==> src/rtl/rvc_asap_5pl_cr_arb_if.sv <==
// Bundle of the core, debug-bridge and CR_MEM signals seen by the CR port arbiter.
// slave  : the arbiter view.
// master : the surrounding core, debug bridge and CR_MEM view.
interface rvc_asap_5pl_cr_arb_if;
    // core memory-stage side
    logic        core_rden;
    logic        core_wren;
    logic [31:0] core_address;
    logic [31:0] core_data;
    logic [31:0] core_q;
    logic        core_stall;
    // debug / host bridge side
    logic        dbg_req_valid;
    logic        dbg_req_ready;
    logic        dbg_wr;
    logic [31:0] dbg_address;
    logic [31:0] dbg_data;
    logic        dbg_rsp_valid;
    logic [31:0] dbg_rdata;
    // CR_MEM side
    logic        mem_rden;
    logic        mem_wren;
    logic [31:0] mem_address;
    logic [31:0] mem_data;
    logic [31:0] mem_q;

    modport slave (
        input  core_rden, core_wren, core_address, core_data,
        output core_q, core_stall,
        input  dbg_req_valid, dbg_wr, dbg_address, dbg_data,
        output dbg_req_ready, dbg_rsp_valid, dbg_rdata,
        output mem_rden, mem_wren, mem_address, mem_data,
        input  mem_q
    );

    modport master (
        output core_rden, core_wren, core_address, core_data,
        input  core_q, core_stall,
        output dbg_req_valid, dbg_wr, dbg_address, dbg_data,
        input  dbg_req_ready, dbg_rsp_valid, dbg_rdata,
        input  mem_rden, mem_wren, mem_address, mem_data,
        output mem_q
    );
endinterface

==> src/rtl/rvc_asap_5pl_cr_arb.sv <==
// CR_MEM port arbiter between the core memory stage and a debug/host bridge.
// The core owns the port by default; a pending debug request takes the first
// core-idle cycle, or forces a single-cycle core stall once it has waited
// MAX_WAIT core-busy cycles. CR_MEM read data is steered back to whoever
// issued the read one cycle earlier.
//
// state | meaning
// ------+------------------------------------------------------------------
// IDLE  | ready for a debug request; accepted request is captured, not issued
// WAIT  | captured request waiting for the port; wait_cnt counts busy cycles
// RESP  | one-cycle response pulse; read data comes straight from mem_q
module rvc_asap_5pl_cr_arb #(
    parameter int unsigned MAX_WAIT = 8,
    parameter int unsigned CNT_W    = 8
) (
    input  logic                  clk,
    input  logic                  rst,
    rvc_asap_5pl_cr_arb_if.slave  bus
);

    typedef enum logic [1:0] {
        ST_IDLE = 2'd0,
        ST_WAIT = 2'd1,
        ST_RESP = 2'd2
    } state_t;

    typedef enum logic [1:0] {
        OWN_NONE = 2'd0,
        OWN_CORE = 2'd1,
        OWN_DBG  = 2'd2
    } owner_t;

    localparam logic [CNT_W-1:0] MAX_CNT = CNT_W'(MAX_WAIT);

    state_t            state, state_nxt;
    owner_t            rd_owner, rd_owner_nxt;
    logic [CNT_W-1:0]  wait_cnt, wait_cnt_nxt;
    logic              cap_wr, cap_wr_nxt;
    logic [31:0]       cap_address, cap_address_nxt;
    logic [31:0]       cap_data, cap_data_nxt;

    logic              core_req;
    logic              dbg_grant;
    logic              req_ready;
    logic              rsp_valid;
    logic              stall;

    assign core_req = bus.core_rden | bus.core_wren;

    // Registered arbiter state: FSM, wait counter, read owner and captured request.
    always_ff @(posedge clk or posedge rst) begin
        if (rst) begin
            state       <= ST_IDLE;
            rd_owner    <= OWN_NONE;
            wait_cnt    <= '0;
            cap_wr      <= 1'b0;
            cap_address <= '0;
            cap_data    <= '0;
        end else begin
            state       <= state_nxt;
            rd_owner    <= rd_owner_nxt;
            wait_cnt    <= wait_cnt_nxt;
            cap_wr      <= cap_wr_nxt;
            cap_address <= cap_address_nxt;
            cap_data    <= cap_data_nxt;
        end
    end

    // Next-state, grant decision, wait counting and read-owner tracking.
    always_comb begin
        state_nxt       = state;
        wait_cnt_nxt    = wait_cnt;
        cap_wr_nxt      = cap_wr;
        cap_address_nxt = cap_address;
        cap_data_nxt    = cap_data;
        dbg_grant       = 1'b0;
        req_ready       = 1'b0;
        rsp_valid       = 1'b0;
        stall           = 1'b0;

        case (state)
            ST_IDLE: begin
                req_ready = 1'b1;
                if (bus.dbg_req_valid) begin
                    cap_wr_nxt      = bus.dbg_wr;
                    cap_address_nxt = bus.dbg_address;
                    cap_data_nxt    = bus.dbg_data;
                    wait_cnt_nxt    = '0;
                    state_nxt       = ST_WAIT;
                end
            end
            ST_WAIT: begin
                if (!core_req || (wait_cnt == MAX_CNT)) begin
                    dbg_grant = 1'b1;
                    stall     = core_req;
                    state_nxt = ST_RESP;
                end else begin
                    // Grant is forced at MAX_CNT, so this never passes it.
                    wait_cnt_nxt = wait_cnt + CNT_W'(1);
                end
            end
            ST_RESP: begin
                rsp_valid = 1'b1;
                state_nxt = ST_IDLE;
            end
            default: begin
                state_nxt = ST_IDLE;
            end
        endcase

        // A stalled core access is not issued, so only the debug read can own the data.
        if (dbg_grant) begin
            rd_owner_nxt = cap_wr ? OWN_NONE : OWN_DBG;
        end else begin
            rd_owner_nxt = bus.core_rden ? OWN_CORE : OWN_NONE;
        end
    end

    assign bus.mem_rden    = dbg_grant ? ~cap_wr     : bus.core_rden;
    assign bus.mem_wren    = dbg_grant ?  cap_wr     : bus.core_wren;
    assign bus.mem_address = dbg_grant ?  cap_address : bus.core_address;
    assign bus.mem_data    = dbg_grant ?  cap_data    : bus.core_data;

    assign bus.core_stall    = stall;
    assign bus.core_q        = (rd_owner == OWN_CORE) ? bus.mem_q : 32'h0;
    assign bus.dbg_req_ready = req_ready;
    assign bus.dbg_rsp_valid = rsp_valid;
    assign bus.dbg_rdata     = (rsp_valid && !cap_wr) ? bus.mem_q : 32'h0;

endmodule

==> src/flat_wrapper.sv <==
// flat-port wrapper written by rule: the top's interface ports become plain ports
module rvc_asap_5pl_cr_arb_flat 
#(
    parameter int unsigned MAX_WAIT = 8,
    parameter int unsigned CNT_W    = 8
)
  (clk, rst, bus_core_rden, bus_core_wren, bus_core_address, bus_core_data, bus_core_q, bus_core_stall, bus_dbg_req_valid, bus_dbg_wr, bus_dbg_address, bus_dbg_data, bus_dbg_req_ready, bus_dbg_rsp_valid, bus_dbg_rdata, bus_mem_rden, bus_mem_wren, bus_mem_address, bus_mem_data, bus_mem_q);
  rvc_asap_5pl_cr_arb_if bus_i ();
  input  logic clk;
  input  logic rst;
  input wire logic [$bits(bus_i.core_rden)-1:0] bus_core_rden;
  input wire logic [$bits(bus_i.core_wren)-1:0] bus_core_wren;
  input wire logic [$bits(bus_i.core_address)-1:0] bus_core_address;
  input wire logic [$bits(bus_i.core_data)-1:0] bus_core_data;
  output wire logic [$bits(bus_i.core_q)-1:0] bus_core_q;
  output wire logic [$bits(bus_i.core_stall)-1:0] bus_core_stall;
  input wire logic [$bits(bus_i.dbg_req_valid)-1:0] bus_dbg_req_valid;
  input wire logic [$bits(bus_i.dbg_wr)-1:0] bus_dbg_wr;
  input wire logic [$bits(bus_i.dbg_address)-1:0] bus_dbg_address;
  input wire logic [$bits(bus_i.dbg_data)-1:0] bus_dbg_data;
  output wire logic [$bits(bus_i.dbg_req_ready)-1:0] bus_dbg_req_ready;
  output wire logic [$bits(bus_i.dbg_rsp_valid)-1:0] bus_dbg_rsp_valid;
  output wire logic [$bits(bus_i.dbg_rdata)-1:0] bus_dbg_rdata;
  output wire logic [$bits(bus_i.mem_rden)-1:0] bus_mem_rden;
  output wire logic [$bits(bus_i.mem_wren)-1:0] bus_mem_wren;
  output wire logic [$bits(bus_i.mem_address)-1:0] bus_mem_address;
  output wire logic [$bits(bus_i.mem_data)-1:0] bus_mem_data;
  input wire logic [$bits(bus_i.mem_q)-1:0] bus_mem_q;
  assign bus_i.core_rden = bus_core_rden;
  assign bus_i.core_wren = bus_core_wren;
  assign bus_i.core_address = bus_core_address;
  assign bus_i.core_data = bus_core_data;
  assign bus_core_q = bus_i.core_q;
  assign bus_core_stall = bus_i.core_stall;
  assign bus_i.dbg_req_valid = bus_dbg_req_valid;
  assign bus_i.dbg_wr = bus_dbg_wr;
  assign bus_i.dbg_address = bus_dbg_address;
  assign bus_i.dbg_data = bus_dbg_data;
  assign bus_dbg_req_ready = bus_i.dbg_req_ready;
  assign bus_dbg_rsp_valid = bus_i.dbg_rsp_valid;
  assign bus_dbg_rdata = bus_i.dbg_rdata;
  assign bus_mem_rden = bus_i.mem_rden;
  assign bus_mem_wren = bus_i.mem_wren;
  assign bus_mem_address = bus_i.mem_address;
  assign bus_mem_data = bus_i.mem_data;
  assign bus_i.mem_q = bus_mem_q;
  rvc_asap_5pl_cr_arb #(.MAX_WAIT(MAX_WAIT), .CNT_W(CNT_W)) u_core (.clk(clk), .rst(rst), .bus(bus_i));
endmodule
==> config.mk <==
export PLATFORM = asap7
export DESIGN_NAME = rvc_asap_5pl_cr_arb_flat
export DESIGN_NICKNAME = d
export VERILOG_FILES = /design/src/rtl/rvc_asap_5pl_cr_arb_if.sv /design/src/rtl/rvc_asap_5pl_cr_arb.sv /design/src/flat_wrapper.sv
export SDC_FILE = /design/constraint.sdc
export NUM_CORES = 1
export LEC_CHECK = 0
export ABC_AREA = 1
export BUFFER_PORTS_ARGS = -buffer_cell BUFx2_ASAP7_75t_R
export CORE_MARGIN = 1
export CORE_UTILIZATION = 30
export CORNER = BC
export DETAILED_ROUTE_END_ITERATION = 10
export GPL_ROUTABILITY_DRIVEN = 0
export PLACE_DENSITY = 0.64
export SYNTH_ARGS = -nofsm -noshare
export SYNTH_HDL_FRONTEND = slang
export SYNTH_SLANG_ARGS = --single-unit
==> constraint.sdc <==
# times in ps, capacitances in fF
create_clock -name clk -period 505 [get_ports clk]
set_input_delay 50.5 -clock clk [delete_from_list [all_inputs] [get_ports clk]]
set_output_delay 50.5 -clock clk [all_outputs]
set_load 2 [all_outputs]
[Word level (Yosys, flattened, before mapping)]
Index checks and enable logic that the tools add are counted.
Word-level totals
  flip-flop bits (word level): 77
  latch bits: 0
  memories: 0
  word-level logic and storage cells: 46
  RAM bits: 0
  input port bits: 166
  ROM bits: 0
Cells by class
  $lt $le $gt $ge: 0
  equality and inequality tests: 7
  reduce and logical (&&, ||, !) cells: 9
  shift operators: 0
  $mul: 0
  div/mod/pow operators: 0
  mux-type cells: 21
  bitwise operators: 2
  add/subtract/negate cells: 1
Operators with widths (number)
  $mux 32: 4
  $mux 8: 2
  $pmux 8 s2: 1
  $mux 1: 9
  $add 8x1->8 const B: 1
  $eq 8x4->1 const B: 1
  $mux 2: 4
  $eq 2x1->1 const B: 2
  $ne 2x2->1 const B: 2
  $pmux 2 s2: 1
  $reduce_and 2->1: 2
  $reduce_and 3->1: 1
  $eq 2x2->1 const B: 1
  $logic_not 1->1: 2
  $logic_not 2->1: 1
  $ne 2x1->1 const B: 1
  $reduce_bool 2->1: 1
  $logic_and 1x1->1: 1
  $logic_or 1x1->1: 1
  $not 1->1: 1
  $or 1x1->1: 1

[Depth between registers and ports, before layout]
Gate-level depths: netlist (run 1).
  depth in word-level cells: 6
  depth in mapped cells: 10
  mapped depth without buffers: 7

[Worst setup path after synthesis (run 1)]
Ideal clock, no wire load.
  path kind: register to output
  start point: register u_core.wait_cnt[0]
  end point: output port bus_mem_address[22]
  data arrival time: 178.8 ps
  path buffers: 2
  setup slack: 275.7 ps
  cell stages (with the launch flop): 9
  cell sequence: DFFASRHQNx1 NAND2x2 NOR2x1 INVx1 OAI21x1 NAND2x2 BUFx12f BUFx3 OAI21x1
Between the ends
  cells in the longest elaborated chain, start to end: 5
RTL lines
  from (decl): RTL line rvc_asap_5pl_cr_arb.sv:37  | logic [CNT_W-1:0] wait_cnt, wait_cnt_nxt;
  from (signal assigned): RTL line rvc_asap_5pl_cr_arb.sv:62  | wait_cnt <= wait_cnt_nxt;
  $eq 8x4->1: RTL line rvc_asap_5pl_cr_arb.sv:93  | if (!core_req || (wait_cnt == MAX_CNT)) begin
  $logic_or 1x1->1: RTL line rvc_asap_5pl_cr_arb.sv:93
  $mux 1: RTL line rvc_asap_5pl_cr_arb.sv:93
  $mux 1: RTL line rvc_asap_5pl_cr_arb.sv:81  | case (state)
  $mux 32: RTL line rvc_asap_5pl_cr_arb.sv:121  | assign bus.mem_address = dbg_grant ? cap_address : bus.core_address;
  to (decl): RTL line flat_wrapper.sv:26  | output wire logic [$bits(bus_i.mem_address)-1:0] bus_mem_address;
No other way between the ends.

[Final worst setup path (run 1)]
  start point: register u_core.wait_cnt[0]
  end point: output port bus_mem_address[9]
Same word-level chain as after synthesis.

==> qor.yml, run 1 <==
wl_m3_um: 777
ios: 299
routed-via-count: 5988
maxSlewViolCount: 30
maxCapViolations: 0
wire_per_inst_um: 1.88
synthToLayoutAreaGrowth_pct: 37.1
dp_slack_ps: 179
worstSetupPathType: "reg2out"
status: "finished with violations"
nFillCells: 1209
period_share_pct: 77.4
seq_area_frac_synth_pct: 40.7
synthTopCellsByArea: "DFFASRHQNx1 (41%), OAI21x1 (12%), NOR2x1 (9.6%)"
antenna_left: 0
die_w_um: 17.5
synth_flop_cell: "DFFASRHQNx1"
rsz0062_at_grt: "false"
fin_skew_ps: 2.95
dp_hpwl_mm: 1.51
core_sq_um: 233
clockBufferDepth: 2
finalCriticalPeriod_ps: 391
layout_setup_ws_ps: 114
synth_most_common_cell: "NOR2x1"
overflow: 0
die-area_sq_um: 305
wl_mm: 1.87
cts_made_buffers: 9
port_buffers: 298
synth-seq-cells: 77
startpoint_type: "register"
antenna_cells: 0
p_per_area_mw_per_mm2: 11600
h-tree-depth: 3
clk_pin_slew_worst_paths_ps: 19
layout-drive-gt1-share_pct: 40.3
grt_max_degree: 94
hold_viol: 0
drt_iter0_markers: 86
synth_area_sq_um: 71.8
p_leak_nw: 48.5
netlist.area_leader.share_pct: 40.7
drc: 0
vias_per_cell: 6.04
finish.net_count: 1040
synth_cells: 525
maxSlewHeadroom_pct: -5.38
worst_slew_pin_slew_ps: 337
yosys_warnings: 1
dr_wl_m4_um: 226
initial_core_util_pct: 30.8
crit_arrival_ps: 340
synth_common_cells: "NOR2x1 (79), DFFASRHQNx1 (77), OAI21x1 (75), AO21x1 (69), AND3x1 (66)"
cts.repair.resized: 0
max_freq_ghz: 2.56
drt_pass1_iterations: 3
violations: "slew limit"
cts_tree: "built"
power.total_mw: 1.15
track_usage_pct: 7.28
row_count: 56
synthArstFlopShare_pct: 100
clk_latency_ps: 48
grt_pass1_vias: 5554
hp-class: "in2reg"
worstPathRequired_ps: 455
postCtsSetupBuffers: 0
clk_root_buffer_cell: "BUFx4"
synth.avg_cell_area_sq_um: 0.137
wl_m2_um: 667
synth_top_cell_by_area: "DFFASRHQNx1"
ys_types: 24
ir_drop_uv: 2830
worst-path-max-fanout: 32
postCtsHoldBufs: 0
critPathCaptureType: "output pin"
grt_pass1_wl_mm: 2.87
setup_viol: 0
clock_sinks: 77
die_h_um: 17.5
setup_tns_ps: 0
-- worst paths after layout --
kind	from	to	slack, ps	cells past startpoint
min	bus_dbg_address[7]	u_core.cap_address[7]	13	2
min in group asynchronous	rst	u_core.cap_data[10]	19	2
max reg2reg	u_core.state[1]	u_core.cap_data[21]	253	3
max	u_core.wait_cnt[0]	bus_mem_address[9]	114	9
max in group asynchronous	rst	u_core.cap_data[11]	373	3
min reg2reg	u_core.wait_cnt[0]	u_core.wait_cnt[0]	52	1
-- metrics by stage --
step	utilization [%]	std cells	cell area, sq um	hold slack, ps
final	42.3	991	98.4	12.7
after global placement	41.6	975	96.9	50.8
after detailed placement	41.6	975	96.9	51.8
after floorplan	-	601	75.1	49.2
after CTS	42.3	991	98.4	10.6
after global routing	42.3	991	98.4	8.21
-- per-layer routing --
metal,GRT usage [%],part of all wire (%),vias to the layer above
M7,0,0,-
M6,0,0,0
M5,4.21,10,0
M4,4.13,12,200
M3,12.5,42,417
M2,15.5,36,3014
M1,-,-,2357
-- report_power, final --
part,internal [mW],switching (mW)
logic,0.250,0.274
registers,0.361,0.121
clock network,0.0541,0.0857
-- cell type report --
class / instances / area, sq um / share of cell area [%]
clock buffers: 11 / 1.06 / 1.08
tie cells: 77 / 3.37 / 3.42
repair buffers: 305 / 22.5 / 22.8
inverters: 18 / 0.831 / 0.845
well taps: 112 / 3.27 / 3.32
multi-input cells: 386 / 37.8 / 38.4
clock inverters: 5 / 0.437 / 0.445
flip-flops and latches: 77 / 29.2 / 29.7
-- sequential cells by signal (all words and copies together) (netlist names) --
signal / flops
u_core.rd_owner: 2
u_core.cap_data: 32
u_core.state: 2
u_core.cap_address: 32
u_core.cap_wr: 1
u_core.wait_cnt: 8
-- placed cells by master (no fill, tap or decap), types with 2 or more instances in the layout --
cell,n
BUFx3,5
AND3x1,65
BUFx2,300
OAI21x1,75
BUFx4,9
INVx5,2
NAND2x2,23
NOR2x1,79
INVx1,15
TIEHIx1,77
INVx3,2
AND2x2,3
BUFx6f,2
DFFASRHQNx1,77
AO21x1,69
AOI21x1,4
NAND2x1,60
INVx2,3
-- logic make-up (layout without fill, tap and decap cells) --
family	Yosys count	in the layout	share of synthesized area (%)
simple gates	236	236	30.9
flops	77	77	40.7
buf+inv	61	339	6.80
xor+xnor	1	1	0.223
other cells	1	77	0.0609
compound gates	149	149	21.4
-- worst max-delay path, cell delays in order, from the launching register on --
cell and delay (ps):
DFFASRHQNx1 62, NAND2x2 18, NOR2x1 14, INVx1 9, OAI21x1 13, NAND2x2 58
BUFx6f 42, NAND2x2 11, OAI21x1 7, BUFx2 18
Power figures use the tool's default switching activity.
==> run 2, diff against run 1 <==
--- a/config.mk
+++ b/config.mk
@@ -5,14 +5,14 @@
 export SDC_FILE = /design/constraint.sdc
 export NUM_CORES = 1
 export LEC_CHECK = 0
-export ABC_AREA = 1
+export ABC_AREA = 0
 export BUFFER_PORTS_ARGS = -buffer_cell BUFx2_ASAP7_75t_R
 export CORE_MARGIN = 1
 export CORE_UTILIZATION = 30
 export CORNER = BC
 export DETAILED_ROUTE_END_ITERATION = 10
 export GPL_ROUTABILITY_DRIVEN = 0
-export PLACE_DENSITY = 0.64
+export PLACE_DENSITY = 0.65
 export SYNTH_ARGS = -nofsm -noshare
 export SYNTH_HDL_FRONTEND = slang
 export SYNTH_SLANG_ARGS = --single-unit
==> constraint.sdc (replaced) <==
# times in ps, capacitances in fF
create_clock -name clk -period 390 [get_ports clk]
set_input_delay 39 -clock clk [delete_from_list [all_inputs] [get_ports clk]]
set_output_delay 39 -clock clk [all_outputs]
set_load 2 [all_outputs]
==> run 2 against run 1 <==
Against the previous run: the run now ends clean; via count is 0.80% lower; largest power group unchanged; non-clock buffer count is 41 higher; clock-buffer cell count stayed put; sequential share of layout area is 0.084 points higher.
==> qor.yml, run 2 <==
status: "finished, final reports clean"  # was finished with violations
netlist.area_leader.share_pct: 43.0  # was 40.7%
r2r_end: "u_core.cap_data[16]"  # was u_core.cap_data[21]
clk_root_buffer_cell: "BUFx4"  # unchanged
setup_tns_ps: 0  # unchanged
ir_drop_uv: 3020  # was 2830 uV
cp-startpoint: "u_core.wait_cnt[2]"  # was u_core.wait_cnt[0]
ff2ff_path_depth: 4  # was 3
dr_wl_m4_um: 302  # was 226 um
setup_viol: 0  # unchanged
row_count: 55  # was 56
wl_m2_um: 671  # was 667 um
nFillCells: 1176  # was 1209
wl_mm: 1.83  # was 1.87 mm
cp_top_family: "compound AO/OA/AOI/OAI gates"  # was simple AND/OR/NAND/NOR gates
wire_per_inst_um: 1.82  # was 1.88 um
drt_pass1_iterations: 4  # was 3
critPathCaptureType: "output pin"  # unchanged
drc: 0  # unchanged
seq_area_sq_um: 29.2  # unchanged
clk_pin_slew_worst_paths_ps: 19  # about the same
antenna_cells: 0  # unchanged
cpMostUsedCell: "AO21x2"  # was NAND2x2
worstPathRequired_ps: 351  # was 455 ps
antenna_left: 0  # unchanged
r2r-start: "u_core.state[1]"  # unchanged
ios: 299  # unchanged
synth_flop_cell: "DFFASRHQNx1"  # unchanged
rsz0062_at_grt: "false"  # unchanged
reg.largest.list: "u_core.cap_address (32), u_core.cap_data (32), u_core.wait_cnt (8)"  # unchanged
layout-drive-gt1-share_pct: 55.3  # was 40.3%
postCtsSetupBuffers: 0  # unchanged
fin_skew_ps: 2.47  # was 2.95 ps
maxSlewViolCount: 0  # was 30
worst-path-max-fanout: 29  # was 32
layout_setup_ws_ps: 50.2  # was 114 ps
period_share_pct: 87.1
core_sq_um: 223  # was 233 sq um
drt_iter0_markers: 127  # was 86
synthArstFlopShare_pct: 100  # unchanged
crit_chain: "NAND2x1 > OR5x1 > AO21x2 > BUFx6f > NOR2x1 > AO21x2 > BUFx2"  # was NAND2x2 > NOR2x1 > INVx1 > OAI21x1 > NAND2x2 > BUFx6f > NAND2x2 > OAI21x1 > BUFx2
routed-via-count: 5940  # was 5988
clk_latency_ps: 47  # was 48 ps
clockBufferDepth: 2  # unchanged
hp-class: "in2reg"  # unchanged
clock_sinks: 77  # unchanged
vias_per_cell: 5.90  # was 6.04
ys_types: 25  # was 24
cts_tree: "built"  # unchanged
layout.cells.non_filler: 1007  # was 991
synth-seq-cells: 77  # unchanged
path_buf_inv: 2  # was 3
port_buffers: 298  # unchanged
p_leak_nw: 50.9  # was 48.5 nW
max_stage_delay_ps: 58  # was 62 ps
overflow: 0  # unchanged
synthToLayoutAreaGrowth_pct: 44.4  # was 37.1%
crit_cells: 7  # was 9
seq_area_frac_synth_pct: 43.0  # was 40.7%
synth_common_cells: "DFFASRHQNx1 (77), NAND2x1 (71), NOR2x1 (68), OA21x2 (68), AO21x1 (49)"  # was NOR2x1 (79), DFFASRHQNx1 (77), OAI21x1 (75), AO21x1 (69), AND3x1 (66)
crit_end: "bus_mem_address[23]"  # was bus_mem_address[9]
synthTopCellsByArea: "DFFASRHQNx1 (43%), OA21x2 (10%), NAND2x1 (9.1%)"  # was DFFASRHQNx1 (41%), OAI21x1 (12%), NOR2x1 (9.6%)
initial_core_util_pct: 30.5  # was 30.8%
placed_cells: 955  # was 975
hold_viol: 0  # unchanged
synth_most_common_cell: "DFFASRHQNx1"  # was NOR2x1
track_usage_pct: 7.40  # was 7.28%
synth_area_sq_um: 67.9  # was 71.8 sq um
dp_hpwl_mm: 1.46  # was 1.51 mm
wl_m3_um: 755  # was 777 um
dp_slack_ps: 107  # was 179 ps
crit_arrival_ps: 301  # was 340 ps
synth.avg_cell_area_sq_um: 0.136  # was 0.137 sq um
power.total_mw: 1.55  # was 1.15 mW
synth_cells: 499  # was 525
final_common_cell: "BUFx2"  # unchanged
rrSetupSlack_ps: 149  # was 253 ps
grt_max_degree: 46  # was 94
die_h_um: 17.0  # was 17.5 um
cts_made_buffers: 9  # unchanged
yosys_warnings: 1  # unchanged
worst_slew_pin_slew_ps: 164  # was 337 ps
finalCriticalPeriod_ps: 340
finish.utilization_pct: 44.0  # was 42.3%
finish.net_count: 1059  # was 1040
grt_pass1_wl_mm: 2.75  # was 2.87 mm
synth_top_cell_by_area: "DFFASRHQNx1"  # unchanged
die_w_um: 17.0  # was 17.5 um
crit_slowest_cell: "DFFASRHQNx1"  # unchanged
p_per_area_mw_per_mm2: 15800  # was 11600 mW/mm^2
final_cell_mix: "BUFx2 (336), DFFASRHQNx1 (77), TIEHIx1 (77)"  # was BUFx2 (300), NOR2x1 (79), DFFASRHQNx1 (77), TIEHIx1 (77), OAI21x1 (75)
grt_pass1_vias: 5492  # was 5554
h-tree-depth: 3  # unchanged
multiInputGateArea_sq_um: 34.4  # was 37.8 sq um
maxSlewHeadroom_pct: 48.7  # was -5.38%
cts.repair.resized: 0  # unchanged
max_freq_ghz: 2.94
startpoint_type: "register"  # unchanged
worstSetupPathType: "reg2out"  # unchanged
maxCapViolations: 0  # unchanged
die-area_sq_um: 291  # was 305 sq um
-- run 2: changes by cell type in the layout (fill, tap and decap cells not counted), sizes merged, moves of 10 or more --
cell   change
INV       -10
NOR2      -11
AND3      -28
OA21      +67
NAND2     -12
OAI21     -70
AND2      +35
BUF       +41
-- run 2: layout make-up --
type                    instances  share of cell area (%)
flip-flops and latches         77                    29.8
well taps                     110                    3.27
repair buffers                346                    26.2
tie cells                      77                    3.43
clock inverters                 4                   0.594
multi-input cells             372                    35.1
clock buffers                  11                    1.25
inverters                      10                   0.476
-- run 2: worst min-delay path by stage --
stage	from	endpoint	slack (ps)	cells after the start
2_1_floorplan	u_core.wait_cnt[7]	u_core.wait_cnt[7]	40	1
3_3_place_gp	u_core.wait_cnt[7]	u_core.wait_cnt[7]	42	1
3_5_place_dp	u_core.wait_cnt[7]	u_core.wait_cnt[7]	43	1
4_1_cts	bus_dbg_address[21]	u_core.cap_address[21]	0.3	2
5_1_grt	bus_dbg_data[19]	u_core.cap_data[19]	0.1	2
6_report	bus_dbg_address[30]	u_core.cap_address[30]	3	2
-- run 2: power by group --
part           switching, mW  internal [mW]
clock network          0.111         0.0828
logic                  0.333          0.398
registers              0.135          0.494
-- run 2: per-stage QoR --
step                hold WS [ps]  area, sq um
CTS                        0.279         95.4
finish                      3.22         98.1
floorplan                   40.5         71.3
global route               0.142         98.1
detailed placement          43.1         93.6
global placement            42.3         93.6
-- run 2: routing by layer --
layer | vias up | part of all wire [%] | global-route usage, %
M4 | 119 | 16 | 5.14
M2 | 3065 | 37 | 15.9
M3 | 395 | 41 | 12.5
M5 | 0 | 5.7 | 3.38
M6 | 0 | 0 | 0
M1 | 2361 | - | -
M7 | - | 0 | 0
-- run 2: cell families (layout without fill, tap and decap cells) --
| kind of cell | Yosys count | after routing | synth area share [%] |
|---|---|---|---|
| compound gates | 148 | 148 | 21.5 |
| buf+inv | 49 | 371 | 6.46 |
| flops | 77 | 77 | 43.0 |
| other cells | 1 | 77 | 0.0644 |
| simple gates | 224 | 224 | 29.0 |
-- run 2: repair_timing --
action	4_1_cts	5_1_grt
hold buffers	0	37
endpoints found under the hold margin	0	37
endpoints found under the setup margin	0	0
==> run 3, diff against run 2 <==
--- a/config.mk
+++ b/config.mk
@@ -8,11 +8,11 @@
 export ABC_AREA = 0
 export BUFFER_PORTS_ARGS = -buffer_cell BUFx2_ASAP7_75t_R
 export CORE_MARGIN = 1
-export CORE_UTILIZATION = 30
+export CORE_UTILIZATION = 47
 export CORNER = BC
 export DETAILED_ROUTE_END_ITERATION = 10
 export GPL_ROUTABILITY_DRIVEN = 0
-export PLACE_DENSITY = 0.65
+export PLACE_DENSITY = 0.9
 export SYNTH_ARGS = -nofsm -noshare
 export SYNTH_HDL_FRONTEND = slang
 export SYNTH_SLANG_ARGS = --single-unit
==> run 3 against run 2 <==
Against the previous run: via count decreased by 2.3%; clock-buffer cell count increased by 3; combinational power decreased by 2%; clock skew increased by 0.49 ps; clock power increased by 8%; sequential power about the same; fmax decreased by 2.5%; global-route usage increased by 3.1 points; critical endpoint is now bus_mem_address[12]; largest power group unchanged.
==> qor.yml, run 3 (same netlist as run 2, synthesis figures left out) <==
status: "finished, final reports clean"  # unchanged
postLayoutCellArea_sq_um: 94.3  # was 98.1 sq um
layout_setup_ws_ps: 41.5  # was 50.2 ps
ir_drop_uv: 3870  # was 3020 uV
max_stage_delay_ps: 58  # about the same
setup_tns_ps: 0  # unchanged
clock_sinks: 77  # unchanged
reg.largest.list: "u_core.cap_address (32), u_core.cap_data (32), u_core.wait_cnt (8)"  # unchanged
drt_iter0_markers: 210  # was 127
rrSetupSlack_ps: 154  # was 149 ps
power.total_mw: 1.56  # was 1.55 mW
die-area_sq_um: 197  # was 291 sq um
row_count: 44  # was 55
placed_area_sq_um: 92.5  # was 93.6 sq um
grt_pass1_wl_mm: 2.65  # was 2.75 mm
clk_pin_slew_worst_paths_ps: 18  # was 19 ps
cts.repair.resized: 0  # unchanged
track_usage_pct: 10.5  # was 7.40%
p_per_area_mw_per_mm2: 16500  # was 15800 mW/mm^2
period_share_pct: 89.4  # was 87.1%
port_buffers: 298  # unchanged
cpMostUsedCell: "AO21x2"  # unchanged
worst-path-max-fanout: 39  # was 29
max_freq_ghz: 2.87  # was 2.94 GHz
crit_cells: 6  # was 7
antenna_cells: 0  # unchanged
final_common_cell: "BUFx2"  # unchanged
cp-startpoint: "u_core.wait_cnt[2]"  # unchanged
die_w_um: 14.0  # was 17.0 um
crit_slowest_cell: "DFFASRHQNx1"  # unchanged
crit_end: "bus_mem_address[12]"  # was bus_mem_address[23]
clk_latency_ps: 48  # was 47 ps
routed-via-count: 5802  # was 5940
r2r_end: "u_core.cap_address[21]"  # was u_core.cap_data[16]
overflow: 0  # unchanged
fin_skew_ps: 2.95  # was 2.47 ps
worstSetupPathType: "reg2out"  # unchanged
dp_slack_ps: 104  # was 107 ps
maxSlewHeadroom_pct: 21.5  # was 48.7%
worst_slew_pin_slew_ps: 251  # was 164 ps
grt_pass1_vias: 5535  # was 5492
core_sq_um: 142  # was 223 sq um
ff2ff_path_depth: 4  # unchanged
wl_mm: 1.70  # was 1.83 mm
layout-drive-gt1-share_pct: 53.2  # was 55.3%
initial_core_util_pct: 47.7  # was 30.5%
finalCriticalPeriod_ps: 348  # was 340 ps
synthToLayoutAreaGrowth_pct: 38.8  # was 44.4%
hold_viol: 0  # unchanged
worstPathRequired_ps: 351  # about the same
cp_top_family: "compound AO/OA/AOI/OAI gates"  # unchanged
finish.net_count: 1017  # was 1059
cts_tree: "built"  # unchanged
hp-class: "in2reg"  # unchanged
grt_max_degree: 78  # was 46
setup_viol: 0  # unchanged
antenna_left: 0  # unchanged
clockBufferDepth: 2  # unchanged
rsz0062_at_grt: "false"  # unchanged
vias_per_cell: 6.15  # was 5.90
final_cell_mix: "BUFx2 (299), DFFASRHQNx1 (77), TIEHIx1 (77)"  # was BUFx2 (336), DFFASRHQNx1 (77), TIEHIx1 (77)
h-tree-depth: 3  # unchanged
wire_per_inst_um: 1.80  # was 1.82 um
ios: 299  # unchanged
drt_pass1_iterations: 4  # unchanged
cts_made_buffers: 9  # unchanged
drc: 0  # unchanged
p_leak_nw: 48.9  # was 50.9 nW
dp_hpwl_mm: 1.37  # was 1.46 mm
clk_root_buffer_cell: "BUFx4"  # unchanged
die_h_um: 14.0  # was 17.0 um
maxCapViolations: 0  # unchanged
r2r-start: "u_core.state[1]"  # unchanged
holdWs_ps: 3.37  # was 3.22 ps
postCtsHoldBufs: 0  # unchanged
critPathCaptureType: "output pin"  # unchanged
path_buf_inv: 2  # unchanged
maxSlewViolCount: 0  # unchanged
crit_arrival_ps: 309  # was 301 ps
startpoint_type: "register"  # unchanged
postCtsSetupBuffers: 0  # unchanged
crit_chain: "NAND2x1 > OR5x1 > AO21x2 > BUFx6f > AO21x2 > BUFx2"  # was NAND2x1 > OR5x1 > AO21x2 > BUFx6f > NOR2x1 > AO21x2 > BUFx2
## run 3: cell count changes in the layout (fill, tap and decap cells not counted), moves of 3 or more
cell,change
BUFx2,-37
BUFx3,-4
BUFx8,+4
INVx4,-3
## run 3: where the power goes
part	switching [mW]	internal, mW	leakage (nW)
clock network	0.101	0.107	1.47
logic	0.329	0.387	38.1
registers	0.135	0.496	9.27
## run 3: worst min-delay path by stage
| stage | startpoint | end | slack (ps) | cells after the start |
|---|---|---|---|---|
| 3_3_place_gp | u_core.wait_cnt[7] | u_core.wait_cnt[7] | 42 | 1 |
| 2_1_floorplan | u_core.wait_cnt[7] | u_core.wait_cnt[7] | 40 | 1 |
| 6_report | bus_dbg_data[23] | u_core.cap_data[23] | 3 | 2 |
| 5_1_grt | bus_dbg_address[15] | u_core.cap_address[15] | 0.05 | 2 |
| 4_1_cts | bus_dbg_data[0] | u_core.cap_data[0] | 2 | 2 |
| 3_5_place_dp | u_core.wait_cnt[7] | u_core.wait_cnt[7] | 42 | 1 |
## run 3: per-stage QoR
stage,cells,utilization (%)
2_1_floorplan,575,-
3_3_place_gp,928,64.9
3_5_place_dp,928,64.9
4_1_cts,944,66.2
5_1_grt,944,66.2
6_report,944,66.2
## run 3: cell type report
| cell class | count | area, sq um |
|---|---|---|
| tie cells | 77 | 3.37 |
| flip-flops and latches | 77 | 29.2 |
| fillers | 792 | 48.1 |
| inverters | 10 | 0.467 |
| multi-input cells | 372 | 34.4 |
| clock inverters | 2 | 0.175 |
| well taps | 88 | 2.57 |
| repair buffers | 304 | 22.5 |
| clock buffers | 14 | 1.69 |
## run 3: layer usage
metal  wire (um)  track usage, %  vias up  share of wire [%]
M7             0               0        -                  0
M6             0               0        0                  0
M5           146            6.45        0                8.6
M4           268            5.69      137                 16
M3           728            18.9      500                 43
M2           553            21.4     2887                 33
M1             -               -     2278                  -
